**src/rtl/pcie_trans_pkg.sv**
```systemverilog
// Shared definitions for the PCIE transaction-path VC scheduler:
// FSM encoding and word field positions.
package pcie_trans_pkg;

  localparam int DATA_W_DEF = 6;
  localparam int VC_BIT     = 5;
  localparam int DEST_BIT   = 4;

  typedef enum logic [1:0] {
    ST_INIT   = 2'd0,
    ST_IDLE   = 2'd1,
    ST_ACTIVE = 2'd2
  } arb_state_e;

endpackage

```
**src/rtl/vc_arbiter_if.sv**
```systemverilog
// VC-FIFO / destination-FIFO handshake bundle for vc_arbiter.
// master: the arbiter side; slave: the FIFO side.
interface vc_arbiter_if import pcie_trans_pkg::*; #(
  parameter int DATA_W = DATA_W_DEF
) ();

  logic              vc0_empty;
  logic [DATA_W-1:0] vc0_data;
  logic              vc1_empty;
  logic [DATA_W-1:0] vc1_data;
  logic              vc0_pop;
  logic              vc1_pop;
  logic              d0_almost_full;
  logic              d1_almost_full;
  logic              d0_full;
  logic              d1_full;
  logic [DATA_W-1:0] d_data;
  logic              d0_push;
  logic              d1_push;

  modport master (
    input  vc0_empty, vc0_data, vc1_empty, vc1_data,
    input  d0_almost_full, d1_almost_full, d0_full, d1_full,
    output vc0_pop, vc1_pop, d_data, d0_push, d1_push
  );

  modport slave (
    output vc0_empty, vc0_data, vc1_empty, vc1_data,
    output d0_almost_full, d1_almost_full, d0_full, d1_full,
    input  vc0_pop, vc1_pop, d_data, d0_push, d1_push
  );

endinterface

```
**src/rtl/vc_arbiter_wrr_pick.sv**
```systemverilog
// Weighted round-robin pick between two VCs, VC0 favoured.
// VC1 wins a contended cycle once VC0 has taken 'weight' grants in a row.
module vc_wrr_pick #(
  parameter int WEIGHT_W = 4
) (
  input  logic                clk,
  input  logic                reset,
  input  logic                en,
  input  logic                elig0,
  input  logic                elig1,
  input  logic [WEIGHT_W-1:0] weight,
  output logic                gnt0,
  output logic                gnt1
);

  logic [WEIGHT_W-1:0] credit_q, credit_d;

  function automatic logic [WEIGHT_W-1:0] sat_inc(input logic [WEIGHT_W-1:0] v,
                                                  input logic [WEIGHT_W-1:0] lim);
    return (v >= lim) ? lim : v + 1'b1;
  endfunction

  always_comb begin
    gnt0 = 1'b0;
    gnt1 = 1'b0;
    if (en) begin
      if (elig0 && elig1) begin
        if (credit_q >= weight) gnt1 = 1'b1;
        else                    gnt0 = 1'b1;
      end else if (elig0) begin
        gnt0 = 1'b1;
      end else if (elig1) begin
        gnt1 = 1'b1;
      end
    end
  end

  // Credit only accumulates while VC1 is actually waiting; a lowered weight clamps it.
  always_comb begin
    credit_d = credit_q;
    if (!elig1 || gnt1)         credit_d = '0;
    else if (gnt0)              credit_d = sat_inc(credit_q, weight);
    else if (credit_q > weight) credit_d = weight;
  end

  always_ff @(posedge clk or posedge reset) begin
    if (reset) credit_q <= '0;
    else       credit_q <= credit_d;
  end

endmodule

```
**src/rtl/vc_arbiter.sv**
```systemverilog
// VC0/VC1 -> D0/D1 scheduler: FSM, one-word-per-cycle grant, registered push stage,
// sticky overflow error. Define ARB_STATS_EN to add per-VC grant counters.
module vc_arbiter import pcie_trans_pkg::*; #(
  parameter int DATA_W   = DATA_W_DEF,
  parameter int WEIGHT_W = 4
`ifdef ARB_STATS_EN
  , parameter int STAT_W = 16
`endif
) (
  input  logic                clk,
  input  logic                reset,
  input  logic                init,
  input  logic [WEIGHT_W-1:0] weight_cfg,
  vc_arbiter_if.master        bus,
  output logic                active_out,
  output logic                idle_out,
  output logic                error_out
`ifdef ARB_STATS_EN
  , output logic [STAT_W-1:0] grant_cnt_vc0
  , output logic [STAT_W-1:0] grant_cnt_vc1
`endif
);

  arb_state_e          state_q, state_d;
  logic [WEIGHT_W-1:0] weight_q;
  logic                elig0, elig1, gnt0, gnt1, gnt_any, grant_en;
  logic [DATA_W-1:0]   sel_data;
  logic [DATA_W-1:0]   d_data_p1;
  logic                vld0_p1, vld1_p1;
  logic                error_q;

  function automatic logic [WEIGHT_W-1:0] cfg_weight(input logic [WEIGHT_W-1:0] cfg);
    return (cfg == '0) ? WEIGHT_W'(1) : cfg;
  endfunction

  // Head-of-line eligibility: each VC is blocked only by its own head's destination.
  assign elig0 = !bus.vc0_empty &&
                 !(bus.vc0_data[DEST_BIT] ? bus.d1_almost_full : bus.d0_almost_full);
  assign elig1 = !bus.vc1_empty &&
                 !(bus.vc1_data[DEST_BIT] ? bus.d1_almost_full : bus.d0_almost_full);
  assign grant_en = (state_q != ST_INIT) && !init;

  vc_wrr_pick #(.WEIGHT_W(WEIGHT_W)) u_pick (
    .clk   (clk),
    .reset (reset),
    .en    (grant_en),
    .elig0 (elig0),
    .elig1 (elig1),
    .weight(weight_q),
    .gnt0  (gnt0),
    .gnt1  (gnt1)
  );

  assign gnt_any     = gnt0 | gnt1;
  assign sel_data    = gnt1 ? bus.vc1_data : bus.vc0_data;
  assign bus.vc0_pop = gnt0;
  assign bus.vc1_pop = gnt1;

  always_comb begin
    state_d = state_q;
    unique case (state_q)
      ST_INIT:   if (!init) state_d = ST_IDLE;
      ST_IDLE:   if (init) state_d = ST_INIT;
                 else if (elig0 || elig1) state_d = ST_ACTIVE;
      ST_ACTIVE: if (init) state_d = ST_INIT;
                 else if (!(elig0 || elig1)) state_d = ST_IDLE;
      default:   state_d = ST_INIT;
    endcase
  end

  always_ff @(posedge clk or posedge reset) begin
    if (reset) begin
      state_q  <= ST_INIT;
      weight_q <= WEIGHT_W'(1);
      error_q  <= 1'b0;
    end else begin
      state_q <= state_d;
      if (state_q == ST_INIT) weight_q <= cfg_weight(weight_cfg);
      if ((vld0_p1 && bus.d0_full) || (vld1_p1 && bus.d1_full)) error_q <= 1'b1;
    end
  end

  // p0 -> p1: granted word and its destination push
  always_ff @(posedge clk or posedge reset) begin
    if (reset) begin
      d_data_p1 <= '0;
      vld0_p1   <= 1'b0;
      vld1_p1   <= 1'b0;
    end else begin
      vld0_p1 <= gnt_any && !sel_data[DEST_BIT];
      vld1_p1 <= gnt_any &&  sel_data[DEST_BIT];
      if (gnt_any) d_data_p1 <= sel_data;
    end
  end

  assign bus.d_data  = d_data_p1;
  assign bus.d0_push = vld0_p1;
  assign bus.d1_push = vld1_p1;
  assign active_out  = (state_q == ST_ACTIVE);
  assign idle_out    = (state_q == ST_IDLE) && !(vld0_p1 || vld1_p1);
  assign error_out   = error_q;

`ifdef ARB_STATS_EN
  logic [STAT_W-1:0] cnt0_q, cnt1_q;

  always_ff @(posedge clk or posedge reset) begin
    if (reset) begin
      cnt0_q <= '0;
      cnt1_q <= '0;
    end else if (state_d == ST_INIT && state_q != ST_INIT) begin
      cnt0_q <= '0;
      cnt1_q <= '0;
    end else begin
      if (gnt0) cnt0_q <= cnt0_q + 1'b1;
      if (gnt1) cnt1_q <= cnt1_q + 1'b1;
    end
  end

  assign grant_cnt_vc0 = cnt0_q;
  assign grant_cnt_vc1 = cnt1_q;
`endif

endmodule
```
**src/flat_wrapper.sv**
```systemverilog
// flat-port wrapper written by rule: the top's interface ports become plain ports
module vc_arbiter_flat import pcie_trans_pkg::*;
#(
  parameter int DATA_W   = DATA_W_DEF,
  parameter int WEIGHT_W = 4

)
  (clk, reset, init, weight_cfg, active_out, idle_out, error_out, bus_vc0_empty, bus_vc0_data, bus_vc1_empty, bus_vc1_data, bus_d0_almost_full, bus_d1_almost_full, bus_d0_full, bus_d1_full, bus_vc0_pop, bus_vc1_pop, bus_d_data, bus_d0_push, bus_d1_push);
  vc_arbiter_if #(.DATA_W(DATA_W)) bus_i ();
  input  logic clk;
  input  logic reset;
  input  logic init;
  input  logic [WEIGHT_W-1:0] weight_cfg;
  output logic active_out;
  output logic idle_out;
  output logic error_out;
  input wire logic [$bits(bus_i.vc0_empty)-1:0] bus_vc0_empty;
  input wire logic [$bits(bus_i.vc0_data)-1:0] bus_vc0_data;
  input wire logic [$bits(bus_i.vc1_empty)-1:0] bus_vc1_empty;
  input wire logic [$bits(bus_i.vc1_data)-1:0] bus_vc1_data;
  input wire logic [$bits(bus_i.d0_almost_full)-1:0] bus_d0_almost_full;
  input wire logic [$bits(bus_i.d1_almost_full)-1:0] bus_d1_almost_full;
  input wire logic [$bits(bus_i.d0_full)-1:0] bus_d0_full;
  input wire logic [$bits(bus_i.d1_full)-1:0] bus_d1_full;
  output wire logic [$bits(bus_i.vc0_pop)-1:0] bus_vc0_pop;
  output wire logic [$bits(bus_i.vc1_pop)-1:0] bus_vc1_pop;
  output wire logic [$bits(bus_i.d_data)-1:0] bus_d_data;
  output wire logic [$bits(bus_i.d0_push)-1:0] bus_d0_push;
  output wire logic [$bits(bus_i.d1_push)-1:0] bus_d1_push;
  assign bus_i.vc0_empty = bus_vc0_empty;
  assign bus_i.vc0_data = bus_vc0_data;
  assign bus_i.vc1_empty = bus_vc1_empty;
  assign bus_i.vc1_data = bus_vc1_data;
  assign bus_i.d0_almost_full = bus_d0_almost_full;
  assign bus_i.d1_almost_full = bus_d1_almost_full;
  assign bus_i.d0_full = bus_d0_full;
  assign bus_i.d1_full = bus_d1_full;
  assign bus_vc0_pop = bus_i.vc0_pop;
  assign bus_vc1_pop = bus_i.vc1_pop;
  assign bus_d_data = bus_i.d_data;
  assign bus_d0_push = bus_i.d0_push;
  assign bus_d1_push = bus_i.d1_push;
  vc_arbiter #(.DATA_W(DATA_W), .WEIGHT_W(WEIGHT_W)) u_core (.clk(clk), .reset(reset), .init(init), .weight_cfg(weight_cfg), .bus(bus_i), .active_out(active_out), .idle_out(idle_out), .error_out(error_out));
endmodule
```
**config.mk**
```make
export PLATFORM = ihp-sg13g2
export DESIGN_NAME = vc_arbiter_flat
export DESIGN_NICKNAME = d
export VERILOG_FILES = /design/src/rtl/pcie_trans_pkg.sv /design/src/rtl/vc_arbiter_if.sv /design/src/rtl/vc_arbiter_wrr_pick.sv /design/src/rtl/vc_arbiter.sv /design/src/flat_wrapper.sv
export SDC_FILE = /design/constraint.sdc
export NUM_CORES = 1
export LEC_CHECK = 0
export BUFFER_PORTS_ARGS = -buffer_cell sg13g2_buf_4
export CORE_AREA = 22 22 95 98
export DETAILED_ROUTE_END_ITERATION = 7
export DIE_AREA = 0 0 117 120
export PLACE_DENSITY_LB_ADDON = 0.12
export SLEW_MARGIN = 10
export SYNTH_ARGS = -nofsm -noshare
export SYNTH_HDL_FRONTEND = slang
export SYNTH_SLANG_ARGS = --single-unit
```
**constraint.sdc**
```tcl
create_clock -name clk -period 1.71 [get_ports clk]
set_clock_uncertainty 0.05 [all_clocks]
set_input_delay 0.342 -clock clk [delete_from_list [all_inputs] [get_ports clk]]
set_output_delay 0.342 -clock clk [all_outputs]
set_load 0.01 [all_outputs]
```
==> flow_metrics.py, run 1 <==
metrics = {
    "power_and_ir_drop": {
        "static_power_due_to_leakage_uw": 0.151,
        "ir_drop_mv": 2.04,
        "power_density_nw_per_um2": 389,
    },
    "clock_network": {
        "cts_made_buffers": 5,
        "cts_max_path_buffers": 2,
        "cts_htree_levels": 2,
        "cts.reportedPaths.clkPinSlew_ps": 40,
        "cts_tree": "done",
        "root_buffer": "buf_4",
        "cts.sinks": 19,
        "worstSkewPairLatency_ps": 190,
    },
    "floorplanning": {
        "placement_rows": 19,
        "dieArea_um2": 14000,
        "floorplan.core_area_um2": 5210,
        "die_w_um": 117,
        "starting_density_pct": 44.1,
        "io-pin-count": 38,
        "chipHeight_um": 120,
        "nWellTaps": 0,
    },
    "sta": {
        "slew-limit-headroom_pct": 88.1,
        "worst_slew_pin_slew_ps": 297,
        "min_clock_period_post_route_ps": 1630,
        "tns_ps": 0,
        "final-max-slew-violation-count": 0,
        "hold_viol": 0,
        "post-route-worst-setup-slack_ps": 80.6,
        "finalCritPeriodShare_pct": 95.3,
        "drv_fanout": 0,
        "report.final.setup_viol": 0,
        "fmax_mhz": 614,
    },
    "logic_synthesis": {
        "postSynthCellCount": 152,
        "avgSynthCellArea_um2": 15.1,
        "post_synth_num_cell_types": 31,
        "synthesis.yosys.warnings": 1,
        "synth-seq-area-share_pct": 40.6,
        "syn_area_um2": 2300,
        "count_of_state_elements_after_synthesis": 19,
        "synth_nets": 177,
    },
    "global_route": {
        "number_of_antenna_violations_at_the_first_check_in_global_routing": 0,
        "grt_overflow_total": 0,
        "globalRouteTotalUtil_pct": 5.41,
        "grt_pass1_vias": 1310,
        "grt_pass1_wl_um": 8330,
        "grt_start_max_net_pins": 9,
    },
    "final_layout": {
        "drive_gt1_share_pct": 28.8,
        "fill_cell_count": 300,
        "n_antenna_cell": 0,
        "num-nets-final": 241,
        "area.growth.synth_to_final_pct": 33.7,
    },
    "setup_path": {
        "r2r_startpoint": "u_core.u_pick.credit_q[3]$_DFFE_PP0P_",
        "start_kind": "flop",
        "timing.critical_path.required_ps": 1320,
        "critical_path.endpoint_type": "primary output",
        "worst-path-max-fanout": 7,
        "r2r_setup_slack_ps": 130,
        "criticalPathCategory": "flop to primary output",
        "cp.arrival_ps": 1240,
        "critical_path.reg2reg.endpoint": "u_core.bus.d_data[4]$_DFFE_PP0P_",
        "rr_worst_depth": 9,
    },
    "placed_design": {
        "pre_cts_slack_ps": 124,
        "io_buffer_count": 37,
        "finalWeightedCongestion": 0.505,
        "dp_hpwl_um": 4200,
    },
    "route": {
        "finalWirelength_um": 5680,
        "metal2Wirelength_um": 3440,
        "drt_pass1_iterations": 4,
        "route.detailed.drc": 0,
        "route.metal4.wl_um": 238,
        "detail_route.wl_per_cell_um": 26.4,
        "detailroute.via_count": 1321,
        "final_antenna_net_count": 0,
        "via_per_inst": 6.14,
        "initialDrtViolationCount": 64,
        "metal3_length_um": 2000,
    },
    "hold_path": {
        "holdCritStartpoint": "init",
        "hold_end": "u_core.state_q[0]$_DFFE_PP0P_",
        "worstHoldPathCells": 2,
        "hold_class": "input port to flop",
    },
    "status": {
        "outcome": "finished, final reports clean",
    },
    "job": {
        "max-cap-violations": 0,
    },
}
## stage by stage
step                instance area [um2]  util, %  hold WS, ps  std cells  power (uW)
finish                             3070     58.9          245        215        1190
global route                       3070     58.9          227        215        1250
CTS                                2930     56.3          235        199        1180
detailed placement                 2840     54.5          237        191         959
global placement                   2840     54.5          235        191         959
floorplan                          2300        -          239        152         826
## how the worst max path moves through the flow
stage	depth (start not counted)	slack, ps	start	endpoint
finish	6	80	u_core.u_pick.credit_q[3]$_DFFE_PP0P_	bus_vc0_pop
global route	7	-20	u_core.u_pick.credit_q[3]$_DFFE_PP0P_	bus_vc1_pop
CTS	7	9	u_core.u_pick.credit_q[3]$_DFFE_PP0P_	bus_vc1_pop
detailed placement	6	120	u_core.weight_q[3]$_DFFE_PP0P_	bus_vc0_pop
global placement	6	200	u_core.u_pick.credit_q[3]$_DFFE_PP0P_	bus_vc0_pop
floorplan	7	310	u_core.u_pick.credit_q[3]$_DFFE_PP0P_	bus_vc0_pop
## layout make-up
type	instances	area, um2	area share, %
clock buffers	5	72.6	2.37
clock inverters	1	5.44	0.177
inverters	7	38.1	1.24
multi-input cells	122	1290	42.2
flip-flops and latches	19	938	30.6
repair buffers	61	720	23.5
## report_power, final
group / switching, uW / total (uW) / internal, uW
clock network: 107 / 216 / 109
registers: 28.7 / 708 / 679
logic: 123 / 268 / 145
## synthesized netlist by cell type, drive strengths merged
cell type,n,area [um2]
and2,2,18.1
inv,7,38.1
or2,9,81.6
a221oi,11,160
nand2b,5,50.8
a21oi,10,96.2
o21ai,12,109
nor2,24,181
nor3,7,78.0
mux2,5,90.7
nor4,5,76.2
xnor2,1,14.5
nor2b,12,120
nand2,6,43.5
a22oi,2,21.7
dfrbpq,19,931
or4,2,29.0
or3,3,38.1
buf,4,38.1
a21o,3,39.9
and3,2,25.4
xor2,1,14.5
## what timing repair did
item / 4_1_cts / 5_1_grt
gates resized for setup: 1 / 6
hold buffers: 0 / 0
setup buffers: 2 / 16
endpoints found under the setup margin: 1 / 10
pin swaps: 1 / 5
## sequential cells by signal, indices dropped and copies added (netlist names)
| name | cells |
|---|---|
| u_core.bus.d0_push | 1 |
| u_core.bus.d1_push | 1 |
| u_core.bus.d_data | 6 |
| u_core.error_out | 1 |
| u_core.state_q | 2 |
| u_core.u_pick.credit_q | 4 |
| u_core.weight_q | 4 |
## logic make-up after synthesis
| kind of cell | share of synthesized area (%) |
|---|---|
| buffers and inverters | 3.32 |
| multiplexers | 3.95 |
| AO/OA/AOI/OAI | 18.6 |
| XOR/XNOR | 1.26 |
| AND/OR/NAND/NOR | 32.3 |
| flip-flops | 40.6 |
## layer usage
metal | part of all wire (%) | global-route usage, % | vias up
Metal5 | 0 | 0 | -
Metal4 | 4.2 | 0 | 0
Metal3 | 35 | 6.97 | 43
Metal2 | 61 | 16.0 | 590
Metal1 | - | - | 688
## layout by cell type, fill, tap and decap left out, types with 2 or more instances in the layout
cell type | netlist | final
a21o_1 | 2 | 2
a21oi_1 | 9 | 9
a221oi_1 | 11 | 11
a22oi_1 | 2 | 2
and2_1 | 2 | 2
and3_1 | 2 | 2
buf_1 | 2 | 22
buf_4 | 1 | 43
dfrbpq_1 | 19 | 15
dfrbpq_2 | 0 | 4
inv_1 | 7 | 8
mux2_1 | 5 | 5
nand2_1 | 6 | 6
nand2b_1 | 4 | 4
nor2_1 | 22 | 22
nor2_2 | 2 | 2
nor2b_1 | 9 | 8
nor2b_2 | 3 | 4
nor3_1 | 5 | 5
nor3_2 | 2 | 2
nor4_1 | 3 | 3
nor4_2 | 2 | 2
o21ai_1 | 12 | 12
or2_1 | 9 | 8
or3_1 | 3 | 3
or4_1 | 2 | 2
## worst max-delay path: stages, from the launching register on
cell,delay [ps]
dfrbpq_2,210
nand2b_2,130
a21o_2,180
a221oi_1,140
or2_2,170
and2_1,110
buf_4,90
No activity file was read; power rests on OpenSTA's default activity.
==> run 2: changes to the inputs <==
--- a/config.mk
+++ b/config.mk
@@ -6,11 +6,12 @@
 export NUM_CORES = 1
 export LEC_CHECK = 0
 export BUFFER_PORTS_ARGS = -buffer_cell sg13g2_buf_4
-export CORE_AREA = 22 22 95 98
+export CORE_AREA = 22 22 86 89
 export DETAILED_ROUTE_END_ITERATION = 7
-export DIE_AREA = 0 0 117 120
+export DIE_AREA = 0 0 108 111
 export PLACE_DENSITY_LB_ADDON = 0.12
 export SLEW_MARGIN = 10
 export SYNTH_ARGS = -nofsm -noshare
 export SYNTH_HDL_FRONTEND = slang
+export SYNTH_HIERARCHICAL = 1
 export SYNTH_SLANG_ARGS = --single-unit
==> run 2 against run 1 <==
Synthesized cell count down 11%. Worst hold slack better by 0.82 ps. Clock power down 28%. Wire length down 21%. Sequential share of layout area up 4.4 points. Total power down 0.16%. Utilization up 6.1 points. First-iteration DRC count up 16%. Sequential power up 4.7%. Largest cell class unchanged. Highest routed layer is now Metal5.
==> flow_metrics.py, run 2 <==
metrics = {
    "global_route": {
        "grt_pass1_wl_um": 7060,
        "number_of_antenna_violations_at_the_first_check_in_global_routing": 0,
        "grt_pass1_vias": 1112,
        "globalRouteTotalUtil_pct": 5.41,
        "grt_overflow_total": 0,
        "grt_start_max_net_pins": 9,
    },
    "final_layout": {
        "final-instance-count-excl-fill": 185,
        "most-common-layout-cells": "buf_4 (36), dfrbpq_1 (18), o21ai_1 (16)",
        "mostFrequentLayoutCell": "buf_4",
        "largest_register_ffs": 6,
        "num-nets-final": 211,
        "n_antenna_cell": 0,
        "fin_area_um2": 2670,
        "drive_gt1_share_pct": 26.5,
        "area.growth.synth_to_final_pct": 32.2,
    },
    "clock_network": {
        "hold_buffers": 0,
        "worstSkewPairLatency_ps": 200,
        "cts.sinks": 19,
        "cts_tree": "done",
        "root_buffer": "buf_2",
        "cts_made_buffers": 5,
        "cts_htree_levels": 2,
        "cts_max_path_buffers": 2,
        "cts.reportedPaths.clkPinSlew_ps": 60,
    },
    "logic_synthesis": {
        "synth-seq-area-share_pct": 46.1,
        "post_synthesis_compound_gate_area_fraction_pct": 19.4,
        "yosysMostFrequentCell": "dfrbpq_1",
        "synth_nets": 161,
        "post-synth-top-area-fraction_pct": 46.1,
        "avgSynthCellArea_um2": 14.8,
        "synth.cells.most_frequent": "dfrbpq_1 (19), o21ai_1 (16), inv_1 (14), nand2_1 (14), a21oi_1 (12)",
        "parity_gate_share_of_the_synthesized_area_counting_xor_and_xnor_cells_pct": 0.719,
        "synth_top_cell_by_area": "dfrbpq_1",
        "synth.area.mux_share_pct": 5.40,
        "postSynthCellCount": 136,
        "count_of_state_elements_after_synthesis": 19,
        "synthSimpleGateAreaFrac_pct": 23.7,
        "synthesis.yosys.warnings": 5,
        "synth_comb_area_leader": "simple AND/OR/NAND/NOR gates",
        "netlist_top_cells_area": "dfrbpq_1 (46%), o21ai_1 (7.2%), a21oi_1 (5.4%)",
        "ys.flop_type": "dfrbpq_1",
        "syn_area_um2": 2020,
        "post_synth_num_cell_types": 24,
    },
    "route": {
        "final_antenna_net_count": 0,
        "finalWirelength_um": 4470,
        "via_per_inst": 5.98,
        "detailroute.via_count": 1106,
        "initialDrtViolationCount": 74,
        "drt_pass1_iterations": 4,
        "route.detailed.drc": 0,
        "detail_route.wl_per_cell_um": 24.2,
    },
    "setup_path": {
        "start_kind": "flop",
        "worstPathCellList": "or2_1 -> a221oi_1 -> a221oi_1 -> inv_1 -> and3_2 -> buf_8",
        "critical_path.endpoint_type": "primary output",
        "timing.critical_path.mode_cell": "a221oi_1",
        "crit_family": "compound AO/OA/AOI/OAI gates",
        "critical-path-max-stage-delay_ps": 240,
        "cp_slowest_cell": "a221oi_1",
        "criticalPathCategory": "flop to primary output",
        "cp.arrival_ps": 1250,
        "cp_num_buf_inv": 2,
        "worst-path-max-fanout": 5,
        "timing.critical_path.required_ps": 1320,
    },
    "hold_path": {
        "hold_class": "flop to flop",
    },
    "floorplanning": {
        "dieArea_um2": 12000,
        "placement_rows": 17,
        "starting_density_pct": 49.2,
        "chipHeight_um": 111,
        "nWellTaps": 0,
        "floorplan.core_area_um2": 4100,
        "io-pin-count": 38,
        "die_w_um": 108,
    },
    "sta": {
        "drv_fanout": 0,
        "final-max-slew-violation-count": 0,
        "min_clock_period_post_route_ps": 1650,
        "worst_slew_pin_slew_ps": 286,
        "tns_ps": 0,
        "fmax_mhz": 608,
        "slew-limit-headroom_pct": 88.6,
        "finalCritPeriodShare_pct": 96.2,
        "hold_viol": 0,
        "report.final.setup_viol": 0,
        "finalHoldWorstSlack_ps": 246,
        "rsz0062_at_grt": "yes",
    },
    "placed_design": {
        "io_buffer_count": 37,
        "detailed_place.area_um2": 2590,
        "finalWeightedCongestion": 0.563,
        "numPlacedInstances": 178,
        "dp_hpwl_um": 3730,
    },
    "power_and_ir_drop": {
        "static_power_due_to_leakage_uw": 0.105,
        "ir_drop_mv": 3.29,
        "power_density_nw_per_um2": 446,
    },
    "job": {
        "max-cap-violations": 0,
    },
    "status": {
        "outcome": "finished, final reports clean",
    },
}
## run 2: where the power goes
group | switching [uW] | internal [uW]
Sequential | 36.8 | 704
Clock | 95.9 | 59.9
Combinational | 125 | 168
## run 2: cell families after synthesis
kind of cell,count (synthesis)
XOR/XNOR,1
multiplexers,6
AO/OA/AOI/OAI,39
AND/OR/NAND/NOR,55
buffers and inverters,16
flip-flops,19
## run 2: repair_timing
item                                   in CTS  in global routing
gates resized for setup                     0                  4
setup buffers                               0                  1
setup endpoints to repair                   0                  2
endpoints found under the hold margin       0                  0
## run 2: metrics by stage
step,util (%),setup WS (ps),power (uW)
after detailed placement,63.2,177,1040
after CTS,64.4,17.6,1190
after floorplan,-,259,891
after global routing,65.0,-47.3,1250
after global placement,63.2,213,1030
final,65.0,65.0,1190
## run 2: final timing paths
| check | start | end | slack (ps) | cells past startpoint |
|---|---|---|---|---|
| max | u_core/u_pick/credit_q[3]$_DFFE_PP0P_ | bus_vc1_pop | 60 | 6 |
| min | u_core/error_out$_DFFE_PP0P_ | u_core/error_out$_DFFE_PP0P_ | 250 | 1 |
| max reg2reg | u_core/u_pick/credit_q[3]$_DFFE_PP0P_ | u_core/bus.d_data[1]$_DFFE_PP0P_ | 260 | 8 |
| min reg2reg | u_core/error_out$_DFFE_PP0P_ | u_core/error_out$_DFFE_PP0P_ | 250 | 1 |
| max in group asynchronous | reset | u_core/bus.d_data[0]$_DFFE_PP0P_ | 830 | 3 |
| min in group asynchronous | reset | u_core/u_pick/credit_q[0]$_DFFE_PP0P_ | 370 | 2 |
## run 2: metal layers
| layer | vias up | global-route usage, % | wire, um |
|---|---|---|---|
| Metal1 | 581 | - | - |
| Metal2 | 485 | 15.2 | 2480 |
| Metal3 | 38 | 7.49 | 1790 |
| Metal4 | 2 | 0.163 | 190 |
| Metal5 | - | 0 | 5 |
## run 2: cell type report
| cell class | instances | area [um2] |
|---|---|---|
| clock inverter | 1 | 5.44 |
| multi-input combinational | 101 | 1000 |
| clock buffer | 5 | 45.4 |
| sequential | 19 | 933 |
| inverter | 14 | 76.2 |
| fill | 217 | 1440 |
| timing repair buffer | 45 | 606 |
## run 2: worst reg2reg max path, delay by kind of cell, from the launching register on
kind	cells	stage delay [ps]
AOI/OAI and AO/OA	3	440
buffers and inverters	2	240
and+or+nand+nor	3	390
DFF	1	210
==> run 3: changes to the inputs <==
--- a/config.mk
+++ b/config.mk
@@ -9,8 +9,7 @@
 export CORE_AREA = 22 22 86 89
 export DETAILED_ROUTE_END_ITERATION = 7
 export DIE_AREA = 0 0 108 111
-export PLACE_DENSITY_LB_ADDON = 0.12
-export SLEW_MARGIN = 10
+export PLACE_DENSITY = 0.9
 export SYNTH_ARGS = -nofsm -noshare
 export SYNTH_HDL_FRONTEND = slang
 export SYNTH_HIERARCHICAL = 1
==> constraint.sdc (replaced) <==
create_clock -name clk -period 1.71 [get_ports clk]
set_clock_uncertainty 0.05 [all_clocks]
set_input_delay 0.0855 -clock clk [delete_from_list [all_inputs] [get_ports clk]]
set_output_delay 0.0855 -clock clk [all_outputs]
set_load 0.01 [all_outputs]
==> run 3 against run 2 <==
Register-to-register slack lost 110 ps. Clock power shrank 7%. First-iteration DRC count grew 6.8%. Via count grew 1.6%. Sequential share of layout area grew 0.29 points. Final area shrank 1.0%. Critical endpoint is now u_core/bus.d0_push$_DFF_PP0_. Highest routed layer is now Metal4.
==> flow_metrics.py, run 3 (synthesis results as in run 2) <==
metrics = {
    "status": {
        "outcome": "finished, final reports clean",
    },
    "placed_design": {
        "pre_cts_slack_ps": 184,
        "finalWeightedCongestion": 0.589,
        "io_buffer_count": 37,
        "dp_hpwl_um": 3880,
    },
    "clock_network": {
        "hold_buffers": 0,
        "worstSkewPairLatency_ps": 180,
        "ctsResizeCount": 0,
        "cts_tree": "done",
        "cts_htree_levels": 2,
        "cts_max_path_buffers": 2,
        "cts_made_buffers": 5,
        "cts.repair_timing.setup_buffer_count": 0,
        "cts.sinks": 19,
        "root_buffer": "buf_2",
        "cts.reportedPaths.clkPinSlew_ps": 50,
    },
    "route": {
        "route.detailed.drc": 0,
        "finalWirelength_um": 4520,
        "detailroute.via_count": 1124,
        "initialDrtViolationCount": 79,
        "final_antenna_net_count": 0,
        "drt_pass1_iterations": 4,
        "detail_route.wl_per_cell_um": 24.6,
        "via_per_inst": 6.11,
    },
    "job": {
        "max-cap-violations": 0,
    },
    "power_and_ir_drop": {
        "static_power_due_to_leakage_uw": 0.111,
        "ir_drop_mv": 3.11,
        "power_density_nw_per_um2": 447,
    },
    "setup_path": {
        "r2r_setup_slack_ps": 150,
        "cp_slowest_cell": "a221oi_1",
        "critical-path-max-stage-delay_ps": 350,
        "timing.critical_path.required_ps": 1720,
        "criticalPathCategory": "flop to flop",
        "cp.arrival_ps": 1570,
        "worstPathCellList": "nand2b_1 -> o21ai_1 -> a221oi_1 -> inv_1 -> and3_1 -> buf_1 -> nand2b_1 -> o21ai_1",
        "worst-path-max-fanout": 8,
        "critical_path.endpoint_type": "flop",
        "start_kind": "flop",
    },
    "floorplanning": {
        "io-pin-count": 38,
        "floorplan.core_area_um2": 4100,
        "nWellTaps": 0,
        "chipHeight_um": 111,
        "placement_rows": 17,
        "die_w_um": 108,
        "dieArea_um2": 12000,
        "starting_density_pct": 49.2,
    },
    "sta": {
        "drv_fanout": 0,
        "final-max-slew-violation-count": 0,
        "tns_ps": 0,
        "rsz0062_at_grt": "no",
        "finalCritPeriodShare_pct": 91.4,
        "report.final.setup_viol": 0,
        "fmax_mhz": 640,
        "min_clock_period_post_route_ps": 1560,
        "hold_viol": 0,
        "worst_slew_pin_slew_ps": 347,
        "slew-limit-headroom_pct": 86.2,
        "post-route-worst-setup-slack_ps": 147,
    },
    "final_layout": {
        "largest_register_ffs": 6,
        "drive_gt1_share_pct": 24.5,
        "area.growth.synth_to_final_pct": 30.8,
        "fill_cell_count": 202,
        "num-nets-final": 210,
        "n_antenna_cell": 0,
        "mostFrequentLayoutCell": "buf_4",
        "most-common-layout-cells": "buf_4 (37), dfrbpq_1 (19), o21ai_1 (16)",
    },
    "global_route": {
        "grt_overflow_total": 0,
        "number_of_antenna_violations_at_the_first_check_in_global_routing": 0,
        "grt_start_max_net_pins": 9,
        "globalRouteTotalUtil_pct": 5.50,
        "grt_pass1_vias": 1107,
        "grt_pass1_wl_um": 7220,
    },
    "hold_path": {
        "hold_class": "input port to flop",
    },
}
run 3: changes by cell type in the layout (fill, tap and decap cells not counted), sizes merged:
cell  previous run  this run
buf             50        49
run 3: final timing paths:
path / startpoint / endpoint / cells after the start
hold / removal: bus_vc1_data[3] / u_core/bus.d_data[3]$_DFFE_PP0P_ / 3
setup / recovery: u_core/weight_q[2]$_DFFE_PP0P_ / u_core/bus.d0_push$_DFF_PP0_ / 8
min in group asynchronous: reset / u_core/u_pick/credit_q[1]$_DFFE_PP0P_ / 2
setup reg to reg: u_core/weight_q[2]$_DFFE_PP0P_ / u_core/bus.d0_push$_DFF_PP0_ / 8
hold reg to reg: u_core/error_out$_DFFE_PP0P_ / u_core/error_out$_DFFE_PP0P_ / 1
max in group asynchronous: reset / u_core/weight_q[2]$_DFFE_PP0P_ / 4
run 3: metal layers:
| metal | wire length [um] | global-route usage, % |
|---|---|---|
| Metal5 | 0 | 0 |
| Metal4 | 68 | 0 |
| Metal3 | 2040 | 8.43 |
| Metal2 | 2410 | 14.5 |
run 3: layout make-up:
class                   instances  area [um2]  share of cell area (%)
clock buffers                   5        45.4                    1.72
clock inverters                 1        5.44                   0.206
inverters                      14        76.2                    2.89
multi-input cells             101         994                    37.7
flip-flops and latches         19         931                    35.3
repair buffers                 44         588                    22.3
run 3: power by group:
| group | switching [uW] | total (uW) | internal [uW] |
|---|---|---|---|
| combinational | 125 | 290 | 165 |
| sequential | 41.0 | 745 | 704 |
| clock | 85.6 | 145 | 59.7 |
| total | 251 | 1180 | 929 |
run 3: worst max-delay path: cells and delay by family (launching register included):
| kind | cells | cell delay, ps |
|---|---|---|
| AOI/OAI and AO/OA | 3 | 550 |
| buffers and inverters | 2 | 250 |
| and+or+nand+nor | 3 | 350 |
| DFF | 1 | 240 |
run 3: per-stage QoR:
stage          hold slack, ps  area, um2  util, %  total power, uW  cells
2_1_floorplan             117       2020        -              891    136
3_3_place_gp              205       2590     63.1             1030    178
3_5_place_dp              208       2590     63.1             1040    178
4_1_cts                  9.70       2640     64.4             1190    184
5_1_grt                  6.56       2640     64.4             1230    184
6_report                 13.2       2640     64.4             1180    184
